--- config.mk ---
export PLATFORM = ihp-sg13g2
export DESIGN_NAME = game_engine
export DESIGN_NICKNAME = d
export VERILOG_FILES = /design/src/rtl/hangman_pkg.sv /design/src/rtl/guess_classify.sv /design/src/rtl/game_engine.sv
export SDC_FILE = /design/constraint.sdc
export NUM_CORES = 1
export LEC_CHECK = 0
export BUFFER_PORTS_ARGS = -buffer_cell sg13g2_buf_2
export CAP_MARGIN = 20
export CELL_PAD_IN_SITES_DETAIL_PLACEMENT = 1
export CELL_PAD_IN_SITES_GLOBAL_PLACEMENT = 1
export CORE_UTILIZATION = 40
export CTS_CLUSTER_SIZE = 4
export DETAILED_ROUTE_END_ITERATION = 8
export PLACE_DENSITY_LB_ADDON = 0.1
export SLEW_MARGIN = 40
export SYNTH_ARGS = -nofsm -noshare
export SYNTH_HDL_FRONTEND = slang
export SYNTH_SLANG_ARGS = --single-unit
--- constraint.sdc ---
create_clock -name clk -period 2 [get_ports clk]
set_clock_uncertainty 0.05 [all_clocks]
set_input_delay 0.3 -clock clk [delete_from_list [all_inputs] [get_ports clk]]
set_output_delay 0.3 -clock clk [all_outputs]
set_load 0.02 [all_outputs]
--- src/rtl/hangman_pkg.sv ---
// Shared definitions for the Hangman round controller: result codes and FSM states.
package hangman_pkg;

  // Classification codes reported on result_code
  localparam logic [1:0] RES_HIT     = 2'd0;
  localparam logic [1:0] RES_MISS    = 2'd1;
  localparam logic [1:0] RES_REPEAT  = 2'd2;
  localparam logic [1:0] RES_INVALID = 2'd3;

  // Round controller states
  typedef enum logic [2:0] {
    ST_IDLE  = 3'd0,
    ST_PLAY  = 3'd1,
    ST_CHECK = 3'd2,
    ST_WON   = 3'd3,
    ST_LOST  = 3'd4
  } state_t;

endpackage

--- src/rtl/guess_classify.sv ---
// Combinational guess classifier: decides hit/miss/repeat/invalid for one letter
// index and produces the updated guessed-letter mask plus miss and win flags.
module guess_classify
  import hangman_pkg::*;
#(
  parameter int ALPHA = 26,
  parameter int IDX_W = 5
) (
  input  logic [IDX_W-1:0] idx,
  input  logic [ALPHA-1:0] secret,
  input  logic [ALPHA-1:0] guessedMask,
  output logic [1:0]       code,
  output logic [ALPHA-1:0] newMask,
  output logic             miss,
  output logic             allFound
);

  logic [ALPHA-1:0] oneHot;
  logic             inRange;
  logic             alreadyGuessed;
  logic             inWord;

  // One-hot letter select; an index past the alphabet shifts out to all zeros,
  // which doubles as the range check without indexing out of bounds.
  always_comb begin
    oneHot         = {{(ALPHA-1){1'b0}}, 1'b1} << idx;
    inRange        = |oneHot;
    alreadyGuessed = |(oneHot & guessedMask);
    inWord         = |(oneHot & secret);
  end

  // Classify and build the post-guess mask; invalid and repeat leave the mask alone
  always_comb begin
    code    = RES_INVALID;
    newMask = guessedMask;
    miss    = 1'b0;
    if (!inRange) begin
      code = RES_INVALID;
    end else if (alreadyGuessed) begin
      code = RES_REPEAT;
    end else begin
      newMask = guessedMask | oneHot;
      if (inWord) begin
        code = RES_HIT;
      end else begin
        code = RES_MISS;
        miss = 1'b1;
      end
    end
    allFound = ((newMask & secret) == secret);
  end

endmodule

--- src/rtl/game_engine.sv ---
// Hangman round controller: owns the secret mask, accepts one guess at a time over
// valid/ready, reports each classification as a one-cycle pulse and ends the round
// in WON or LOST until the next start.
module game_engine
  import hangman_pkg::*;
#(
  parameter int ALPHA     = 26,
  parameter int MAX_WRONG = 6,
  parameter int IDX_W     = 5,
  parameter int CNT_W     = 3
) (
  input  logic             clk,
  input  logic             reset,
  input  logic             start,
  input  logic [ALPHA-1:0] word_mask,
  input  logic             guess_valid,
  input  logic [IDX_W-1:0] guess_idx,
  output logic             guess_ready,
  output logic             result_valid,
  output logic [1:0]       result_code,
  output logic [ALPHA-1:0] guessed_mask,
  output logic [CNT_W-1:0] wrong_count,
  output logic             win,
  output logic             lose
);

  state_t           state_q;
  logic [ALPHA-1:0] secret_q;
  logic [ALPHA-1:0] mask_q;
  logic [CNT_W-1:0] count_q;
  logic [IDX_W-1:0] idx_q;
  logic             ready_q;
  logic             resValid_q;
  logic [1:0]       resCode_q;
  logic             win_q;
  logic             lose_q;

  logic [1:0]       classCode;
  logic [ALPHA-1:0] classMask;
  logic             classMiss;
  logic             classAllFound;

  logic [CNT_W-1:0] count_d;
  logic             checkLost;
  logic             checkWon;

  guess_classify #(
    .ALPHA(ALPHA),
    .IDX_W(IDX_W)
  ) u_classify (
    .idx        (idx_q),
    .secret     (secret_q),
    .guessedMask(mask_q),
    .code       (classCode),
    .newMask    (classMask),
    .miss       (classMiss),
    .allFound   (classAllFound)
  );

  // Post-guess miss count (saturating) and round-ending decisions for the CHECK cycle
  always_comb begin
    count_d = count_q;
    if (classMiss && (count_q < CNT_W'(MAX_WRONG))) begin
      count_d = count_q + 1'b1;
    end
    checkLost = classMiss && (count_d == CNT_W'(MAX_WRONG));
    checkWon  = !checkLost && classAllFound;
  end

  // Round FSM with all outputs registered; start overrides everything, including a pending check
  always_ff @(posedge clk or posedge reset) begin
    if (reset) begin
      state_q    <= ST_IDLE;
      secret_q   <= '0;
      mask_q     <= '0;
      count_q    <= '0;
      idx_q      <= '0;
      ready_q    <= 1'b0;
      resValid_q <= 1'b0;
      resCode_q  <= RES_HIT;
      win_q      <= 1'b0;
      lose_q     <= 1'b0;
    end else begin
      resValid_q <= 1'b0;
      if (start) begin
        secret_q <= word_mask;
        mask_q   <= '0;
        count_q  <= '0;
        lose_q   <= 1'b0;
        if (word_mask == '0) begin
          state_q <= ST_WON;
          win_q   <= 1'b1;
          ready_q <= 1'b0;
        end else begin
          state_q <= ST_PLAY;
          win_q   <= 1'b0;
          ready_q <= 1'b1;
        end
      end else begin
        case (state_q)
          ST_PLAY: begin
            if (guess_valid && ready_q) begin
              idx_q   <= guess_idx;
              ready_q <= 1'b0;
              state_q <= ST_CHECK;
            end
          end
          ST_CHECK: begin
            resValid_q <= 1'b1;
            resCode_q  <= classCode;
            mask_q     <= classMask;
            count_q    <= count_d;
            if (checkLost) begin
              state_q <= ST_LOST;
              lose_q  <= 1'b1;
            end else if (checkWon) begin
              state_q <= ST_WON;
              win_q   <= 1'b1;
            end else begin
              state_q <= ST_PLAY;
              ready_q <= 1'b1;
            end
          end
          default: begin
          end
        endcase
      end
    end
  end

  assign guess_ready  = ready_q;
  assign result_valid = resValid_q;
  assign result_code  = resCode_q;
  assign guessed_mask = mask_q;
  assign wrong_count  = count_q;
  assign win          = win_q;
  assign lose         = lose_q;

endmodule
# Word level (Yosys, flattened, before mapping)
# Cells that the tools add are included.
dict set report op_classes {
  n_addsub 1
  n_lt_le_gt_ge 1
  eq_ne 8
  n_mux 35
  bitwise_logic 5
  reduce_logical 19
  n_shift 1
}
# op count
set ops {}
lappend ops {{$mux W26} 4}
lappend ops {{$and A26 B26 Y26} 3}
lappend ops {{$reduce_or A26 Y1} 3}
lappend ops {{$eq A26 B26 Y1} 1}
lappend ops {{$logic_not A26 Y1} 1}
lappend ops {{$or A26 B26 Y26} 1}
lappend ops {{$shl A1 B5 Y26 const A} 1}
lappend ops {{$mux W1} 19}
lappend ops {{$mux W3} 6}
lappend ops {{$ne A3 B3 Y1 const B} 3}
lappend ops {{$mux W2} 4}
lappend ops {{$pmux W3 S2} 1}
lappend ops {{$reduce_and A2 Y1} 3}
lappend ops {{$reduce_and A3 Y1} 2}
lappend ops {{$reduce_bool A2 Y1} 3}
lappend ops {{$logic_and A1 B1 Y1} 4}
lappend ops {{$reduce_and A4 Y1} 1}
lappend ops {{$add A3 B1 Y3 const B} 1}
lappend ops {{$eq A3 B1 Y1 const B} 1}
lappend ops {{$eq A3 B2 Y1 const B} 1}
lappend ops {{$eq A3 B3 Y1 const B} 1}
lappend ops {{$lt A3 B3 Y1 const B} 1}
lappend ops {{$reduce_bool A3 Y1} 1}
lappend ops {{$ne A2 B2 Y1 const B} 1}
lappend ops {{3 further kinds} 3}
dict set report totals {
  in_bits 35
  regBits 69
  out_inout_bits 35
  elab_cells 80
}

# Depth between registers and ports, before layout
# Gate-level depths: netlist (run 1).
dict set report depth {
  depth_word 16
  ltp_mapped 11
  mapped_depth_nobuf 8
}

# Hierarchy
# Synthesis (run 1) repeated with hierarchy kept, for this count alone.
dict set report unflattened {
  cells_unflattened 439
  hier_area_um2 7158.9
}
# mod instances seq_area_each_um2 area_each_um2 cells_each
set modules_own_cells {}
lappend modules_own_cells {game_engine 1 3380.2 5207.2 243}
lappend modules_own_cells {guess_classify 1 0.0 1951.7 196}

# Worst setup path before layout (run 1)
# OpenSTA, ideal clock, no wires.
dict set report synth_path {
  path_type {register to register}
  start {reg idx_q[0]}
  end {reg ready_q, in the netlist guess_ready}
  setup_ns 0.118
  slack_ns 0.447
  period_less_slack_ns 1.553
  t_required_ns 1.832
  path_buffers 3
  t_arrival_ns 1.384
  path_stages_with_launch 12
  path_cell_list {dfrbpq_1 > buf_16 > buf_16 > buf_4 > nand3b_1 > or2_1 > o21ai_1 > nand3_1 > or4_1 > nor4_1 > nor3_1 > mux2_1}
}
dict set report synth_between {
  elab_chain_cells 14
  elab_cells_between_ends 23
  classes_between {eq/ne (4); shift (1); mux (6); bitwise (4); reduce/logical (8)}
}
# element line_no
set synth_lines {}
lappend synth_lines {{start: declaration} game_engine.sv:31} ;# logic [IDX_W-1:0] idx_q;
lappend synth_lines {{start signal: assignment} game_engine.sv:103} ;# idx_q <= guess_idx;
lappend synth_lines {{$shl A1 B5 Y26 *} guess_classify.sv:26} ;# oneHot = {{(ALPHA-1){1'b0}}, 1'b1} << idx;
lappend synth_lines {{$and A26 B26 Y26} guess_classify.sv:29} ;# inWord = |(oneHot & secret);
lappend synth_lines {{$reduce_or A26 Y1} guess_classify.sv:29}
lappend synth_lines {{$mux W1} guess_classify.sv:43} ;# if (inWord) begin
lappend synth_lines {{$mux W1} guess_classify.sv:39} ;# end else if (alreadyGuessed) begin
lappend synth_lines {{$mux W1} guess_classify.sv:37} ;# if (!inRange) begin
lappend synth_lines {{$logic_and A1 B1 Y1} game_engine.sv:63} ;# if (classMiss && (count_q < CNT_W'(MAX_WRONG))) begin
lappend synth_lines {{$mux W3} game_engine.sv:63}
lappend synth_lines {{$eq A3 B3 Y1} game_engine.sv:66} ;# checkLost = classMiss && (count_d == CNT_W'(MAX_WRONG));
lappend synth_lines {{$logic_and A1 B1 Y1} game_engine.sv:66}
lappend synth_lines {{$logic_not A1 Y1} game_engine.sv:67} ;# checkWon = !checkLost && classAllFound;
lappend synth_lines {{$logic_and A1 B1 Y1} game_engine.sv:67}
lappend synth_lines {{$ne A3 B3 Y1 (no source line)} --}
lappend synth_lines {{$reduce_and A4 Y1 (no source line) *} --}
lappend synth_lines {{end signal: assignment} game_engine.sv:78} ;# ready_q <= 1'b0;
lappend synth_lines {{end signal: assignment} game_engine.sv:93} ;# ready_q <= 1'b0;
lappend synth_lines {{end signal: assignment} game_engine.sv:97} ;# ready_q <= 1'b1;
lappend synth_lines {{end: declaration} game_engine.sv:32} ;# logic ready_q;
# Mark *: on every way between the ends. The rest lies on a longest branch, timed or not.
# A chain may end at the register's enable or synchronous reset.

# Worst setup path after layout (run 1)
# Ends and elaborated chain as after synthesis.

==> reports/qor.txt, run 1 <==
number of max-fanout violations in the final report: 1
placeable core region: 17,800 um2
Syn-to-layout area delta: 15.9%
layout cell share with drive strength beyond 1: 20.0%
highest achievable clock rate: 0.531 GHz
cell leakage power: 0.575 uW
Fill cells: 1,252
Total Routing Usage GR: 9.47%
IR Drop Worst-Case VDD: 7280 uV
number of antenna diodes: 0
Post-Synthesis Mean Instance Area: 16.8 um2
die outline area: 28,800 um2
GR Overflow Total: 0
clock insertion delay at the later pin of the skew report: 0.34 ns
Syn Std Cell Area: 7270 um2
type of element launching the critical path: register
total clock buffers created by CTS: 17
register bit total from synthesis: 69
slew at the pin closest to its max-slew limit: 0.599 ns
initial antenna violation count: 0
number of buffers on the longest clock path: 2
average via count per standard cell: 6.67
ordered cell list for the critical path: buf_2 -> buf_2 -> nand2b_2 -> nor2_2 -> a21o_1 -> nand4_1 -> or4_1 -> nor4_1 -> nor3_1 -> mux2_1
required time reported for the critical path endpoint: 2.17 ns
first drt pass iteration count: 4
Critical Path Fanout Max: 8
CTS tree: done
synthesized instance count: 432
Top delay family on crit path: simple AND/OR/NAND/NOR gates
PortBufs: 69
commonest non-fill, non-tap cell in the layout: sg13g2_buf_2
cell repeated most along the worst path: sg13g2_buf_2
antenna violation net count after detailed routing: 0
final setup violating endpoints: 0
master of the slowest instance on the critical path: sg13g2_or4_1
highest cell delay on the worst timing path: 0.28 ns
warning count from the yosys run: 1
unrepaired setup endpoints after global routing: false
Metal4 routed wirelength: 680 um
die boundary height: 170 um
well tap count: 0
share of the cycle needed by the critical path after routing: 94.1%
CTS clk-pin slew, worst paths: 0.03 ns
Initial Util: 40.9%
wire length on Metal3: 9.03 mm
overall via count from detail_route: 3,764
total negative setup slack: 0 ns
post-layout net count: 590
commonest non-fill, non-tap cells in the layout: sg13g2_buf_2, sg13g2_dfrbpq_1, sg13g2_buf_1, sg13g2_a21oi_1, sg13g2_nor2_1
worst hold path type: primary input to register
syn_nets: 467
failing checks: max-fanout violations
number of core rows: 35
Residual DRC: 0
fraction of the yosys area taken by sequential cells: 46.5%
post-DP HPWL: 16.0 mm
arrival time worst endpoint: 2.05 ns
count of distinct cell types in the synthesized netlist: 36
horizontal extent of the die: 170 um
Clock Tree Root: sg13g2_buf_4
last weighted congestion value of the routability-driven placer: 0.544
Maximum Capacitance Violations: 0
number of sinks driven by the clock tree: 69
largest net degree at the start of global routing: 17
Final Max Tran Viols: 0
overall power: 4290 uW
WL Metal2: 10.0 mm
buffering stage count on the worst path with inverters included: 2
highest metal layer with signal wires: Metal4
H-Tree Level Count: 4
Max-slew headroom: 76.1%
category of the most critical setup path: register to register
wire length of the first global-routing pass: 29.8 mm
Final Hold Vio Count: 0
1st-iter DRT viols: 150
run status: finished with violations
total wire length after detailed routing: 19.7 mm
mean routed wirelength per cell: 35.0 um
power density over cell area: 510 nW/um2
smallest hold slack: 0.0843 ns
via count of the first global-routing pass: 4,033
Min Clock Period, post-route: 1.88 ns
kind of end point of the critical path: register
number of top-level design ports: 70
==> state kept, by name (all words and copies together) (netlist names) <==
name and cells:
result_code 2, lose 1, result_valid 1, idx_q 5, win 1, secret_q 26
guess_ready 1, guessed_mask 26, wrong_count 3, state_q 3
==> cells in the mapped netlist <==
library cell	n	share of area, %
sg13g2_or2_1	3	0.37
sg13g2_and2_1	7	0.87
sg13g2_or4_1	3	0.60
sg13g2_inv_1	16	1.2
sg13g2_nand2_1	15	1.5
sg13g2_inv_2	1	0.10
sg13g2_nor4_1	13	1.9
sg13g2_buf_1	10	1.0
sg13g2_nor2b_2	1	0.17
sg13g2_and2_2	1	0.15
sg13g2_and4_1	2	0.40
sg13g2_nand3b_1	7	1.2
sg13g2_buf_8	6	1.9
sg13g2_a22oi_1	8	1.2
sg13g2_nor4_2	2	0.60
sg13g2_a21oi_1	41	5.1
sg13g2_nor2_1	39	3.9
sg13g2_nand2b_1	10	1.2
sg13g2_nor2_2	3	0.45
sg13g2_buf_16	3	1.9
sg13g2_nor3_1	9	1.1
sg13g2_and3_1	3	0.52
sg13g2_dfrbpq_1	69	47
sg13g2_xor2_1	1	0.20
sg13g2_mux2_1	38	9.5
sg13g2_nand2b_2	1	0.20
sg13g2_nand4_1	13	1.9
sg13g2_nor2b_1	25	3.1
sg13g2_or3_1	3	0.52
sg13g2_a221oi_1	2	0.40
sg13g2_o21ai_1	37	4.6
sg13g2_buf_4	3	0.60
sg13g2_nand2_2	1	0.15
sg13g2_a21o_1	5	0.87
sg13g2_buf_2	6	0.75
sg13g2_nand3_1	25	3.1
==> cell families after synthesis <==
logic type	count (synthesis)	share of synthesized area [%]
muxes	38	9.49
and+or+nand+nor	186	24.1
xor gates and xnor gates	1	0.200
DFF	69	46.5
buffers and inverters	45	7.46
AOI/OAI and AO/OA	93	12.2
==> cell type report <==
class / count / area (um2) / area share, %
Sequential cell: 69 / 3380 / 40.2
Timing Repair Buffer: 132 / 1120 / 13.3
Clock inverter: 11 / 59.9 / 0.711
Multi-Input combinational cell: 318 / 3370 / 40.1
Clock buffer: 17 / 392 / 4.65
Inverter: 17 / 94.3 / 1.12
==> power by group <==
| group | internal, uW | total, uW | switching, uW |
|---|---|---|---|
| registers | 2020 | 2130 | 110 |
| clock network | 620 | 1030 | 411 |
| logic | 443 | 1130 | 689 |
| total | 3080 | 4290 | 1210 |
==> per-stage QoR <==
step / util (%) / std cells / instance area (um2) / setup WS (ns)
final: 47.4 / 564 / 8420 / 0.118
after global placement: 44.4 / 530 / 7890 / 0.107
after global routing: 47.4 / 564 / 8420 / 0.00425
after detailed placement: 44.4 / 530 / 7890 / 0.129
after floorplan: - / 432 / 7270 / 0.238
after CTS: 46.9 / 558 / 8340 / 0.105
==> final timing paths <==
kind	from	endpoint	slack, ns	cells after the start
setup / recovery	idx_q[0]	guess_ready	0.12	10
hold / removal	word_mask[9]	secret_q[9]	0.08	3
setup reg to reg	idx_q[0]	guess_ready	0.12	10
hold reg to reg	guessed_mask[1]	guessed_mask[1]	0.25	2
max in group asynchronous	reset	guessed_mask[7]	1.15	5
min in group asynchronous	reset	secret_q[24]	0.17	2
==> tightest hold or removal path, stage by stage <==
cell and delay, ns:
sg13g2_buf_2 0.06, sg13g2_nand2_1 0.04, sg13g2_o21ai_1 0.04
==> repair_timing <==
action,CTS,global route
endpoints found under the setup margin,0,8
hold buffers,0,0
setup buffers,0,6
resized for setup,0,9
==> metal layers <==
| metal | vias up | GRT usage [%] |
|---|---|---|
| Metal5 | - | 0 |
| Metal4 | 0 | 0.585 |
| Metal3 | 93 | 15.4 |
| Metal2 | 1829 | 22.8 |
| Metal1 | 1842 | - |
(Power assumes the default switching activity.)
==> run 2, diff against run 1 <==
--- a/config.mk
+++ b/config.mk
@@ -13,6 +13,7 @@
 export CTS_CLUSTER_SIZE = 4
 export DETAILED_ROUTE_END_ITERATION = 8
 export PLACE_DENSITY_LB_ADDON = 0.1
+export REMOVE_ABC_BUFFERS = 1
 export SLEW_MARGIN = 40
 export SYNTH_ARGS = -nofsm -noshare
 export SYNTH_HDL_FRONTEND = slang
==> reports/qor.txt, run 2 (synthesis results as in run 1) <==
run status: finished with violations
failing checks: max-fanout violations
post-DP HPWL: 14.9 mm
Clock Tree Root: sg13g2_buf_4
type of element launching the critical path: register
die boundary height: 170 um
highest cell delay on the worst timing path: 0.26 ns
Syn-to-layout area delta: 15.1%
part of the power in combinational logic: 25.5%
power share of the clock group: 24.5%
placement-stage cell area: 7840 um2
post-route cell area: 8370 um2
total negative setup slack: 0 ns
Metal4 routed wirelength: 575 um
arrival time worst endpoint: 2.06 ns
cell repeated most along the worst path: sg13g2_buf_2
Residual DRC: 0
largest net degree at the start of global routing: 17
IR Drop Worst-Case VDD: 8700 uV
number of core rows: 35
antenna violation net count after detailed routing: 0
Maximum Capacitance Violations: 0
unrepaired setup endpoints after global routing: false
overall via count from detail_route: 3,643
1st-iter DRT viols: 210
total clock buffers created by CTS: 17
commonest non-fill, non-tap cells in the layout: sg13g2_buf_2, sg13g2_dfrbpq_1, sg13g2_a21oi_1, sg13g2_buf_1, sg13g2_nor2_1
net load switching power: 1190 uW
CTS clk-pin slew, worst paths: 0.04 ns
layout cell share with drive strength beyond 1: 21.2%
cell leakage power: 0.579 uW
die outline area: 28,800 um2
Critical Path Fanout Max: 8
average via count per standard cell: 6.54
number of max-fanout violations in the final report: 1
H-Tree Level Count: 4
Initial Util: 40.9%
WL Metal2: 9.69 mm
Min Clock Period, post-route: 1.89 ns
category of the most critical setup path: register to register
via count of the first global-routing pass: 3,852
switching power as a share of total power: 27.9%
clock insertion delay at the later pin of the skew report: 0.35 ns
final setup violating endpoints: 0
mean routed wirelength per cell: 33.5 um
wire length of the first global-routing pass: 28.3 mm
number of top-level design ports: 70
slew at the pin closest to its max-slew limit: 0.478 ns
overall power: 4270 uW
highest achievable clock rate: 0.529 GHz
kind of end point of the critical path: register
placeable core region: 17,800 um2
Max-slew headroom: 80.9%
number of antenna diodes: 0
count of hold buffers inserted by post-cts repair: 0
ordered cell list for the critical path: buf_2 -> buf_2 -> mux2_1 -> nand3_1 -> nand4_1 -> or4_1 -> buf_2 -> nor4_2 -> nor3_1 -> mux2_1
required time reported for the critical path endpoint: 2.17 ns
final setup slack of the worst path: 0.111 ns
proportion of power drawn by flip-flops and latches: 50.0%
PortBufs: 69
commonest non-fill, non-tap cell in the layout: sg13g2_buf_2
buffering stage count on the worst path with inverters included: 3
power density over cell area: 511 nW/um2
initial antenna violation count: 0
share of the cycle needed by the critical path after routing: 94.4%
smallest hold slack: 0.0822 ns
first drt pass iteration count: 4
well tap count: 0
master of the slowest instance on the critical path: sg13g2_or4_1
last weighted congestion value of the routability-driven placer: 0.491
Top delay family on crit path: simple AND/OR/NAND/NOR gates
pre-CTS setup slack: 0.0725 ns
number of sinks driven by the clock tree: 69
number of buffers on the longest clock path: 2
total internal power: 3080 uW
CTS tree: done
Total Routing Usage GR: 8.99%
worst hold path type: primary input to register
post-layout net count: 583
Final Max Tran Viols: 0
GR Overflow Total: 0
Final Hold Vio Count: 0
total wire length after detailed routing: 18.7 mm
wire length on Metal3: 8.41 mm
horizontal extent of the die: 170 um
[run 2: timing repair]
item	CTS	global route
gates resized for setup	0	9
setup buffers	0	6
hold endpoints to repair	0	0
endpoints found under the setup margin	0	6
[run 2: worst reg2reg max path: stages, from the launching register on]
cell and delay, ns:
sg13g2_dfrbpq_2 0.24, sg13g2_buf_2 0.13, sg13g2_buf_2 0.14, sg13g2_mux2_1 0.20
sg13g2_nand3_1 0.07, sg13g2_nand4_1 0.15, sg13g2_or4_1 0.26, sg13g2_buf_2 0.11
sg13g2_nor4_2 0.19, sg13g2_nor3_1 0.10, sg13g2_mux2_1 0.14
[run 2: final cells by class]
type                            count  area [um2]
Sequential cell                    69        3390
Clock inverter                     11        59.9
Clock buffer                       17         392
Inverter                           17        94.3
Fill cell                        1245        9410
Multi-Input combinational cell    318        3360
Timing Repair Buffer              125        1070
[run 2: final timing paths]
kind                                      from              to  slack (ns)  cells after the start
max in group asynchronous                reset     secret_q[3]        1.17                      4
worst min register to register  result_code[1]  result_code[1]        0.24                      2
worst max-delay path                  idx_q[4]     guess_ready        0.11                     10
min in group asynchronous                reset  wrong_count[0]        0.29                      2
worst min-delay path              word_mask[9]     secret_q[9]        0.08                      3
worst max register to register        idx_q[4]     guess_ready        0.11                     10
[run 2: layer usage]
metal   up-vias  global-route usage (%)  share of wire (%)
Metal1     1834                       -                  -
Metal4        0                   0.127                3.1
Metal2     1736                    22.6                 52
Metal3       73                    14.2                 45
Metal5        -                       0                  0
[run 2: power by group through the flow]
stage          Sequential (uW)  Clock, uW  Combinational, uW
6_report                  2140       1050               1090
5_1_grt                   2160       1120               1190
4_1_cts                   2130       1060               1030
3_5_place_dp              2150          0               1030
3_3_place_gp              2150          0               1020
2_1_floorplan             2210          0                523
[run 2: per-stage QoR]
| step | std cells | utilization [%] |
|---|---|---|
| floorplan | 404 | - |
| global placement | 523 | 44.1 |
| detailed placement | 523 | 44.1 |
| CTS | 551 | 46.6 |
| global route | 557 | 47.1 |
| finish | 557 | 47.1 |
==> run 3, diff against run 2 <==
--- a/config.mk
+++ b/config.mk
@@ -12,6 +12,7 @@
 export CORE_UTILIZATION = 40
 export CTS_CLUSTER_SIZE = 4
 export DETAILED_ROUTE_END_ITERATION = 8
+export MAX_ROUTING_LAYER = Metal4
 export PLACE_DENSITY_LB_ADDON = 0.1
 export REMOVE_ABC_BUFFERS = 1
 export SLEW_MARGIN = 40
==> reports/qor.txt, run 3 (synthesis results as in run 1) <==
run status: finished with violations
failing checks: max-fanout violations
kind of end point of the critical path: register
share of the cycle needed by the critical path after routing: 94.1%
clock insertion delay at the later pin of the skew report: 0.34 ns
critical register-to-register path startpoint: idx_q[4]
commonest non-fill, non-tap cell in the layout: sg13g2_buf_2
first drt pass iteration count: 4
die boundary height: 170 um
cell repeated most along the worst path: sg13g2_buf_2
unrepaired setup endpoints after global routing: false
cell leakage power: 0.578 uW
R2R Setup Slk: 0.12 ns
worst hold endpoint: idx_q[3]
proportion of power drawn by flip-flops and latches: 50.0%
highest cell delay on the worst timing path: 0.27 ns
arrival time worst endpoint: 2.05 ns
highest achievable clock rate: 0.532 GHz
master of the slowest instance on the critical path: sg13g2_or4_1
slew at the pin closest to its max-slew limit: 0.497 ns
required time reported for the critical path endpoint: 2.17 ns
smallest hold slack: 0.0811 ns
number of max-fanout violations in the final report: 1
Max-slew headroom: 80.2%
CTS tree: done
H-Tree Level Count: 4
category of the most critical setup path: register to register
Residual DRC: 0
well tap count: 0
net load switching power: 1190 uW
Final Max Tran Viols: 0
antenna violation net count after detailed routing: 0
Min Clock Period, post-route: 1.88 ns
Maximum Capacitance Violations: 0
number of buffers on the longest clock path: 2
commonest non-fill, non-tap cells in the layout: sg13g2_buf_2, sg13g2_dfrbpq_1, sg13g2_buf_1, sg13g2_a21oi_1, sg13g2_nor2_1
power density over cell area: 510 nW/um2
largest net degree at the start of global routing: 17
Crit Reg-Reg Endpoint: guess_ready
number of sinks driven by the clock tree: 69
Initial Util: 40.9%
GR Overflow Total: 0
overall via count from detail_route: 3,668
Syn-to-layout area delta: 15.1%
source of the worst hold timing path: guess_idx[3]
final setup violating endpoints: 0
Fill cells: 1,245
total internal power: 3080 uW
layout cell share with drive strength beyond 1: 20.8%
part of the power in combinational logic: 25.6%
placeable core region: 17,800 um2
power share of the clock group: 24.4%
number of core rows: 35
Final Hold Vio Count: 0
switching power as a share of total power: 27.8%
average via count per standard cell: 6.57
die outline area: 28,800 um2
number of cells on the worst reg-to-reg path: 10
PortBufs: 69
initial antenna violation count: 0
CTS clk-pin slew, worst paths: 0.04 ns
mean routed wirelength per cell: 33.6 um
ordered cell list for the critical path: buf_2 -> buf_2 -> mux2_1 -> nand3_1 -> nand4_1 -> or4_1 -> buf_2 -> nor4_2 -> nor3_1 -> mux2_1
post-DP HPWL: 14.9 mm
horizontal extent of the die: 170 um
wire length of the first global-routing pass: 28.4 mm
1st-iter DRT viols: 174
via count of the first global-routing pass: 3,886
Total Routing Usage GR: 12.5%
post-layout net count: 584
IR Drop Worst-Case VDD: 8690 uV
total negative setup slack: 0 ns
total wire length after detailed routing: 18.7 mm
worst hold path type: primary input to register
total clock buffers created by CTS: 17
last weighted congestion value of the routability-driven placer: 0.610
number of cells on the worst hold path: 3
Critical Path Fanout Max: 8
type of element launching the critical path: register
number of top-level design ports: 70
number of antenna diodes: 0
Clock Tree Root: sg13g2_buf_4
==> run 3: routing by layer <==
| metal | wire, um | part of all wire (%) | vias up | global-route usage, % |
|---|---|---|---|---|
| Metal1 | - | - | 1844 | - |
| Metal2 | 9610 | 51 | 1749 | 22.6 |
| Metal3 | 8450 | 45 | 75 | 14.2 |
| Metal4 | 661 | 3.5 | 0 | 0.127 |
| Metal5 | 0 | 0 | - | - |
==> run 3: power by group through the flow <==
stage / clock (uW) / combinational, uW / sequential (uW)
after global placement: 0 / 1020 / 2150
after global routing: 1120 / 1190 / 2160
after detailed placement: 0 / 1030 / 2150
final: 1040 / 1090 / 2140
after floorplan: 0 / 523 / 2210
after CTS: 1060 / 1030 / 2130
==> run 3: cell type report <==
class / count / area, um2 / share of cell area, %
inverter: 17 / 94.3 / 1.13
clock buffer: 17 / 392 / 4.68
clock inverter: 11 / 59.9 / 0.716
timing repair buffer: 126 / 1080 / 12.9
multi-input combinational: 318 / 3360 / 40.2
sequential: 69 / 3390 / 40.5
==> run 3: worst max path at each step <==
stage | start | slack, ns | to
after floorplan | idx_q[4] | 0.19 | guess_ready
after global placement | idx_q[0] | 0.11 | win
after detailed placement | idx_q[4] | 0.07 | wrong_count[1]
after CTS | idx_q[4] | 0.06 | wrong_count[1]
after global routing | idx_q[3] | 0.0003 | guess_ready
final | idx_q[4] | 0.12 | guess_ready
==> run 3: timing repair <==
item,in CTS,in global routing
gates resized for setup,0,8
setup buffers,0,7
endpoints found under the setup margin,0,6
hold endpoints to repair,0,0
hold buffers,0,0
==> run 3: critical path: cells and delay by family (launching register included) <==
family / cells / cell delay, ns
buffers and inverters: 3 / 0.38
flip-flops: 1 / 0.24
multiplexers: 2 / 0.34
AND/OR/NAND/NOR: 5 / 0.76
==> run 3: metrics by stage <==
stage | setup slack, ns | cells | instance area [um2] | utilization, % | power (uW)
5_1_grt | 0.000263 | 558 | 8370 | 47.1 | 4460
3_5_place_dp | 0.0725 | 523 | 7840 | 44.1 | 3180
2_1_floorplan | 0.193 | 404 | 6820 | - | 2730
3_3_place_gp | 0.110 | 523 | 7840 | 44.1 | 3170
4_1_cts | 0.0586 | 551 | 8290 | 46.6 | 4230
6_report | 0.119 | 558 | 8370 | 47.1 | 4270
